<file path="src/rtl/reg_dump_reader.sv">
// reg_dump_reader
//   Read-side companion to the CPU register bank. A Start pulse walks
//   register addresses 0..NUM_REGS-1 over the bank's combinational read port.
//   Each value is streamed out on a valid/ready handshake, tagged with its
//   index. Only the read port is used, so CPU writes keep going during a dump.
//
// Ports
//   Clock     in   system clock, rising edge
//   Reset     in   asynchronous, active-low reset
//   Start     in   pulse: begin a dump pass (ignored while Busy)
//   Abort     in   synchronous abort of the current pass (highest priority)
//   RdAddr    out  registered read address to the register bank
//   RdData    in   bank read data, combinational from RdAddr
//   OutValid  out  OutData/OutIndex valid
//   OutReady  in   consumer accepts the word when OutValid & OutReady
//   OutData   out  captured register value
//   OutIndex  out  register index of OutData
//   Busy      out  pass in progress
//   Done      out  one-cycle pulse after the last word is accepted
module reg_dump_reader #(
  parameter int DATA_W   = 16,
  parameter int NUM_REGS = 16,
  parameter int ADDR_W   = 4
) (
  input  logic              Clock,
  input  logic              Reset,
  input  logic              Start,
  input  logic              Abort,
  output logic [ADDR_W-1:0] RdAddr,
  input  logic [DATA_W-1:0] RdData,
  output logic              OutValid,
  input  logic              OutReady,
  output logic [DATA_W-1:0] OutData,
  output logic [ADDR_W-1:0] OutIndex,
  output logic              Busy,
  output logic              Done
);

  typedef enum logic [1:0] {
    IDLE,
    ISSUE,
    SEND
  } state_t;

  localparam logic [ADDR_W-1:0] LAST_IDX = ADDR_W'(NUM_REGS - 1);

  state_t            state_reg, state_next;
  // The walking index doubles as the registered read address: both are
  // loaded and advanced together, so one register serves both roles.
  logic [ADDR_W-1:0] idx_reg, idx_next;
  logic [DATA_W-1:0] out_data_reg, out_data_next;
  logic [ADDR_W-1:0] out_index_reg, out_index_next;
  logic              done_reg, done_next;

  always_ff @(posedge Clock or negedge Reset) begin
    if (!Reset) begin
      state_reg     <= IDLE;
      idx_reg       <= '0;
      out_data_reg  <= '0;
      out_index_reg <= '0;
      done_reg      <= 1'b0;
    end else begin
      state_reg     <= state_next;
      idx_reg       <= idx_next;
      out_data_reg  <= out_data_next;
      out_index_reg <= out_index_next;
      done_reg      <= done_next;
    end
  end

  always_comb begin
    state_next     = state_reg;
    idx_next       = idx_reg;
    out_data_next  = out_data_reg;
    out_index_next = out_index_reg;
    done_next      = 1'b0;

    // Abort wins over everything, including a same-cycle Start in IDLE.
    // Captured data/index are deliberately left untouched.
    if (Abort) begin
      state_next = IDLE;
    end else begin
      case (state_reg)
        IDLE: begin
          if (Start) begin
            idx_next   = '0;
            state_next = ISSUE;
          end
        end
        ISSUE: begin
          // RdAddr has been stable for this whole cycle; sampling here means
          // a CPU write landing on this same edge is not seen.
          out_data_next  = RdData;
          out_index_next = idx_reg;
          state_next     = SEND;
        end
        SEND: begin
          if (OutReady) begin
            if (idx_reg == LAST_IDX) begin
              done_next  = 1'b1;
              state_next = IDLE;
            end else begin
              idx_next   = idx_reg + 1'b1;
              state_next = ISSUE;
            end
          end
        end
        default: state_next = IDLE;
      endcase
    end
  end

  assign RdAddr   = idx_reg;
  assign OutData  = out_data_reg;
  assign OutIndex = out_index_reg;
  assign OutValid = (state_reg == SEND);
  assign Busy     = (state_reg != IDLE);
  assign Done     = done_reg;

endmodule

</file>
<file path="config.mk">
export PLATFORM = ihp-sg13g2
export DESIGN_NAME = reg_dump_reader
export DESIGN_NICKNAME = d
export VERILOG_FILES = /design/src/rtl/reg_dump_reader.sv
export SDC_FILE = /design/constraint.sdc
export NUM_CORES = 1
export LEC_CHECK = 0
export BUFFER_PORTS_ARGS = -buffer_cell sg13g2_buf_2
export CAP_MARGIN = 0
export CELL_PAD_IN_SITES_DETAIL_PLACEMENT = 1
export CELL_PAD_IN_SITES_GLOBAL_PLACEMENT = 1
export CORE_MARGIN = 24
export CORE_UTILIZATION = 36
export CTS_CLUSTER_DIAMETER = 80
export DETAILED_ROUTE_END_ITERATION = 16
export PLACE_DENSITY_LB_ADDON = 0.1
export SYNTH_ARGS = -nofsm -noshare
export SYNTH_HDL_FRONTEND = slang
export SYNTH_SLANG_ARGS = --single-unit
</file>
<file path="constraint.sdc">
create_clock -name Clock -period 1.1 [get_ports Clock]
set_clock_uncertainty 0.2 [all_clocks]
set_input_delay 0.22 -clock Clock [delete_from_list [all_inputs] [get_ports Clock]]
set_output_delay 0.22 -clock Clock [all_outputs]
set_load 0.01 [all_outputs]
</file>
==> results_dict.tcl, run 1 <==
set metrics [dict create \
    grt_start_max_net_pins 9 \
    grt_pass1_wl_um 6630 \
    clk_pin_slew_worst_paths_ns 0.05 \
    ioPinCount 48 \
    setup_viol 0 \
    status "finished clean" \
    antenna_found_initial 0 \
    synth_cells 81 \
    worst_slack_ns 0.0303 \
    drive_gt1_share_pct 45.7 \
    power_density_nw_per_um2 912 \
    drv_fanout 0 \
    synth_top_area_cell "dfrbpq_1" \
    tns_ns 0 \
    dp_hpwl_um 3650 \
    synth_commonest_cells "dfrbpq_1, mux2_1, nand2_1" \
    ys_seq_area_share_pct 64.3 \
    whs_ns 0.0171 \
    yosysMostFrequentCell "dfrbpq_1" \
    ant_nets 0 \
    synth_nets 102 \
    cts_tree "built" \
    min_path_type "primary input to register" \
    well_tap_count 0 \
    placed_cell_area_um2 2560 \
    wl_per_cell_um 29.5 \
    clk_latency_ns 0.19 \
    start_util_pct 38.0 \
    avgSynthCellArea_um2 25.4 \
    peakVddDrop_v 0.00515 \
    grt-ovfl-total 0 \
    crit_fanout 4 \
    reg2reg_from "state_reg[1]" \
    worstPathRequired_ns 0.68 \
    placementRows 19 \
    die-area_um2 15300 \
    final_area_um2 2730 \
    pre_cts_slack_ns 0.0312 \
    hp-start "RdData[8]" \
    die_y_um 124 \
    synthFlopType "dfrbpq_1" \
    largest_reg_flops 16 \
    drc 0 \
    syn_area_um2 2060 \
    fmax_mhz 935 \
    finalCoreUtilization_pct 50.5 \
    startpoint "state_reg[1]" \
    min_period_over_period_pct 97.2 \
    gp_congestion 0.539 \
    synth_seq_cells 27 \
    clkSinkCount 27 \
    wl_um 4450 \
    arrival_ns 0.65 \
    yosys_warnings 1 \
    path_class "register to output pin" \
    cts.htree.levels 2 \
    maxSlewHeadroom_pct 95.0 \
    core_area_um2 5410 \
    grt_pass1_vias 920 \
    maxCapViolations 0 \
    vias 815 \
    ys_types 21 \
    drt_iter0_drc 16 \
    fill_cells 349 \
    syn2layout_area_growth_pct 32.8 \
    synth_top_area_share_pct 64.3 \
    cts_buffers 5 \
    p_leak_uw 0.174 \
    die_x_um 124 \
    clockBufferDepth 2 \
    portBuffers 47 \
    diodes 0 \
    drtPass1Iterations 4 \
    crit_path_end_kind "output pin" \
    cts_root_buf "buf_4" \
    hold_viol_final 0 \
    critPathLaunchType "register" \
    nets 173 \
    rsz0062_at_grt "true" \
    grt_usage_pct 4.00 \
    worstMarginPinSlew_ns 0.124 \
    period_minus_slack_ns 1.07 \
    synth_area_leaders "dfrbpq_1, mux2_1, buf_8" \
    drt-vias-per-instance 5.40 \
    slew_viol_final 0 \
]
==> layout make-up <==
| class | count | area, um2 | share of cell area, % |
|---|---|---|---|
| repair buffers | 66 | 637 | 23.3 |
| inverters | 1 | 10.9 | 0.398 |
| clock buffers | 5 | 72.6 | 2.66 |
| clock inverters | 1 | 5.44 | 0.199 |
| flip-flops and latches | 27 | 1330 | 48.5 |
| multi-input cells | 51 | 680 | 24.9 |
==> where the power goes <==
part	internal (uW)	switching [uW]	total (uW)
Clock	171	194	365
Combinational	264	203	467
Sequential	1600	64.0	1660
Total	2030	462	2490
==> stage by stage <==
step,power [uW],cells
CTS,2530,145
floorplan,1880,81
finish,2490,151
detailed placement,2150,138
global route,2610,151
global placement,2140,138
==> cells by family after synthesis <==
family	share of synthesized area, %
buffers and inverters	2.65
and+or+nand+nor	10.9
DFF	64.3
muxes	19.5
AOI/OAI and AO/OA	2.65
==> what timing repair did <==
action | CTS | global route
pin swaps | 0 | 1
endpoints found under the setup margin | 2 | 19
setup buffers | 0 | 6
resized for setup | 4 | 4
hold endpoints to repair | 1 | 0
hold buffers | 1 | 0
cloned | 0 | 0
==> layout by cell type (no fill, tap or decap) <==
cell	netlist	layout
inv_4	0	1
mux2_2	1	1
inv_1	0	1
or2_1	2	2
nand2_1	4	4
nor2b_1	2	2
buf_2	0	52
dfrbpq_1	27	25
dlygate4sd3_1	0	1
nand2b_1	1	1
and2_1	1	1
nand2b_2	1	1
a21oi_1	3	3
and4_1	1	1
buf_4	0	8
nand2_2	1	1
nand4_1	2	2
or4_1	1	1
and3_1	1	1
buf_1	0	8
mux2_1	21	21
buf_8	2	2
nor2_2	1	1
o21ai_1	3	3
dfrbpq_2	0	2
nand3_1	3	3
nor2_1	2	2
==> per-layer routing <==
layer | wire (um) | global-route usage (%)
Metal3 | 1840 | 6.20
Metal2 | 2590 | 10.3
Metal4 | 14 | 0
Metal5 | 0 | 0
==> path summary, 6_finish.rpt <==
path                          endpoint  slack [ns]  cells past startpoint
max                               Busy        0.03                      3
max reg2reg                  RdAddr[1]        0.04                      5
min reg2reg                OutIndex[0]        0.12                      1
min in group asynchronous  OutData[12]        0.06                      1
max in group asynchronous         Done        0.45                      2
min                         OutData[8]        0.02                      2
==> critical path, stage by stage (launching register included) <==
cell	delay (ns)
dfrbpq_2	0.20
buf_8	0.08
or2_1	0.10
buf_2	0.08
Power figures use the tool's default switching activity.
==> run 2: changes to the inputs <==
--- a/config.mk
+++ b/config.mk
@@ -9,6 +9,7 @@
 export CAP_MARGIN = 0
 export CELL_PAD_IN_SITES_DETAIL_PLACEMENT = 1
 export CELL_PAD_IN_SITES_GLOBAL_PLACEMENT = 1
+export CORE_ASPECT_RATIO = 1.1
 export CORE_MARGIN = 24
 export CORE_UTILIZATION = 36
 export CTS_CLUSTER_DIAMETER = 80
==> run 2 against run 1 <==
  * Register-to-register slack about the same
  * Hold slack worse by 0.0026 ns
  * Sequential cell count unchanged
  * Clock-buffer cell count unchanged
  * Global-route usage up 0.069 points
==> results_dict.tcl, run 2 (same netlist as run 1, synthesis figures left out) <==
set metrics [dict create \
    rsz0062_at_grt "true" \
    setup_viol 0 \
    die_x_um 120 \
    grt_busiest_layer "Metal2" \
    clkSinkCount 27 \
    crit_fanout 4 \
    arrival_ns 0.64 \
    wl_metal4_um 13 \
    cts.htree.levels 2 \
    die_y_um 127 \
    cp_slowest_stage_delay_ns 0.20 \
    start_util_pct 37.8 \
    startpoint "state_reg[0]" \
    drtPass1Iterations 4 \
    p_int_uw 2020 \
    metal4_usage_pct 0 \
    switchingPower_uw 467 \
    vias 810 \
    grt_use_metal3_pct 6.58 \
    die-area_um2 15300 \
    min_path_type "primary input to register" \
    crit_buf_inv 2 \
    cp_num_cells 3 \
    maxCapViolations 0 \
    finalCoreUtilization_pct 49.5 \
    grt_pass1_wl_um 6470 \
    wl_per_cell_um 29.8 \
    cts_buffers 5 \
    reg2reg_from "state_reg[1]" \
    syn2layout_area_growth_pct 30.9 \
    r2r_setup_slack_ns 0.04 \
    swShare_pct 18.7 \
    hold_viol_final 0 \
    grt_start_max_net_pins 9 \
    totalPowerFinal_uw 2490 \
    placementRows 20 \
    clk_pin_slew_worst_paths_ns 0.05 \
    drt_iter0_drc 43 \
    cts_root_buf "buf_4" \
    dp_hpwl_um 3610 \
    grtUsagemetal2_pct 10.1 \
    fmax_mhz 947 \
    drive_gt1_share_pct 44.3 \
    seqPwrFrac_pct 66.7 \
    ant_nets 0 \
    status "finished clean" \
    power_density_nw_per_um2 925 \
    clockBufferDepth 2 \
    grt_pass1_vias 898 \
    drc 0 \
    antenna_found_initial 0 \
    largest_reg_flops 16 \
    reg2reg_depth 4 \
    core_area_um2 5440 \
    slowest_stage "dfrbpq_2" \
    crit_family "flip-flops" \
    critPathLaunchType "register" \
    ioPinCount 48 \
    min_period_over_period_pct 96.0 \
    path_class "register to output pin" \
    maxSlewHeadroom_pct 91.4 \
    cts_tree "built" \
    period_minus_slack_ns 1.06 \
    reg2reg_to "OutData[0]" \
    p_leak_uw 0.175 \
    well_tap_count 0 \
    nets 171 \
    crit_path_end_kind "output pin" \
    crit_end "OutValid" \
    portBuffers 47 \
    final_cell_mix "buf_2, dfrbpq_1, mux2_1" \
    metal2_length_um 2490 \
    drt-vias-per-instance 5.44 \
    drv_fanout 0 \
    peakVddDrop_v 0.00594 \
    tns_ns 0 \
    metal3_length_um 1950 \
    wl_um 4450 \
    worstPathRequired_ns 0.68 \
    grt-ovfl-total 0 \
    diodes 0 \
    power_frac_clock_pct 14.8 \
    worstMarginPinSlew_ns 0.215 \
    slew_viol_final 0 \
    clk_latency_ns 0.19 \
    gp_congestion 0.548 \
    worstPathCellList "nand2b_2 -> inv_4 -> buf_8" \
    layout_commonest_cell "buf_2" \
    comb_power_share_pct 18.5 \
    grt_usage_pct 4.07 \
]
==> run 2: changes by cell type in the layout (fill, tap and decap cells not counted), sizes merged <==
cell / delta
buf: -2
==> run 2: power groups by stage <==
stage / logic, uW / clock network, uW / registers (uW)
floorplan: 148 / 0 / 1730
global placement: 454 / 0 / 1680
detailed placement: 460 / 0 / 1680
CTS: 472 / 380 / 1660
global route: 508 / 427 / 1680
finish: 461 / 369 / 1660
==> run 2: final cells by class <==
cell class | count | area [um2]
clock buffer | 5 | 72.6
timing repair buffer | 64 | 597
sequential | 27 | 1330
multi-input combinational | 51 | 680
inverter | 1 | 10.9
clock inverter | 1 | 5.44
fill | 363 | 2750
==> run 2: stage by stage <==
step	setup WS (ns)	area (um2)	std cells	hold slack, ns
6_report	0.0438	2690	149	0.0146
3_5_place_dp	0.0160	2530	137	0.109
5_1_grt	-0.0281	2690	149	0.000639
2_1_floorplan	0.106	2060	81	0.0728
4_1_cts	0.0142	2650	145	0.00945
3_3_place_gp	0.0430	2530	137	0.108
==> run 2: worst min-delay path by stage <==
stage | depth (start not counted) | slack, ns | end | from
2_1_floorplan | 1 | 0.07 | state_reg[1] | Abort
3_3_place_gp | 1 | 0.11 | OutData[0] | OutData[0]
3_5_place_dp | 1 | 0.11 | OutData[13] | OutData[13]
4_1_cts | 2 | 0.009 | OutData[9] | RdData[9]
5_1_grt | 2 | 0.0006 | OutData[12] | RdData[12]
6_report | 2 | 0.01 | OutData[12] | RdData[12]
==> run 2: timing repair <==
item,CTS,global route
setup endpoints to repair,9,22
hold buffers,1,0
resized for setup,4,4
pin swaps,0,0
setup buffers,1,4
endpoints found under the hold margin,1,0
==> run 2: routing by layer <==
layer / up-vias / share of wire (%)
Metal1: 447 / -
Metal2: 358 / 56
Metal3: 5 / 44
Metal4: 0 / 0.29
Metal5: - / 0
==> run 2: worst reg2reg max path, stage by stage (launching register included) <==
cell and delay [ns]:
dfrbpq_2 0.22, nand2b_1 0.12, nor2_2 0.09, buf_4 0.14, mux2_1 0.17
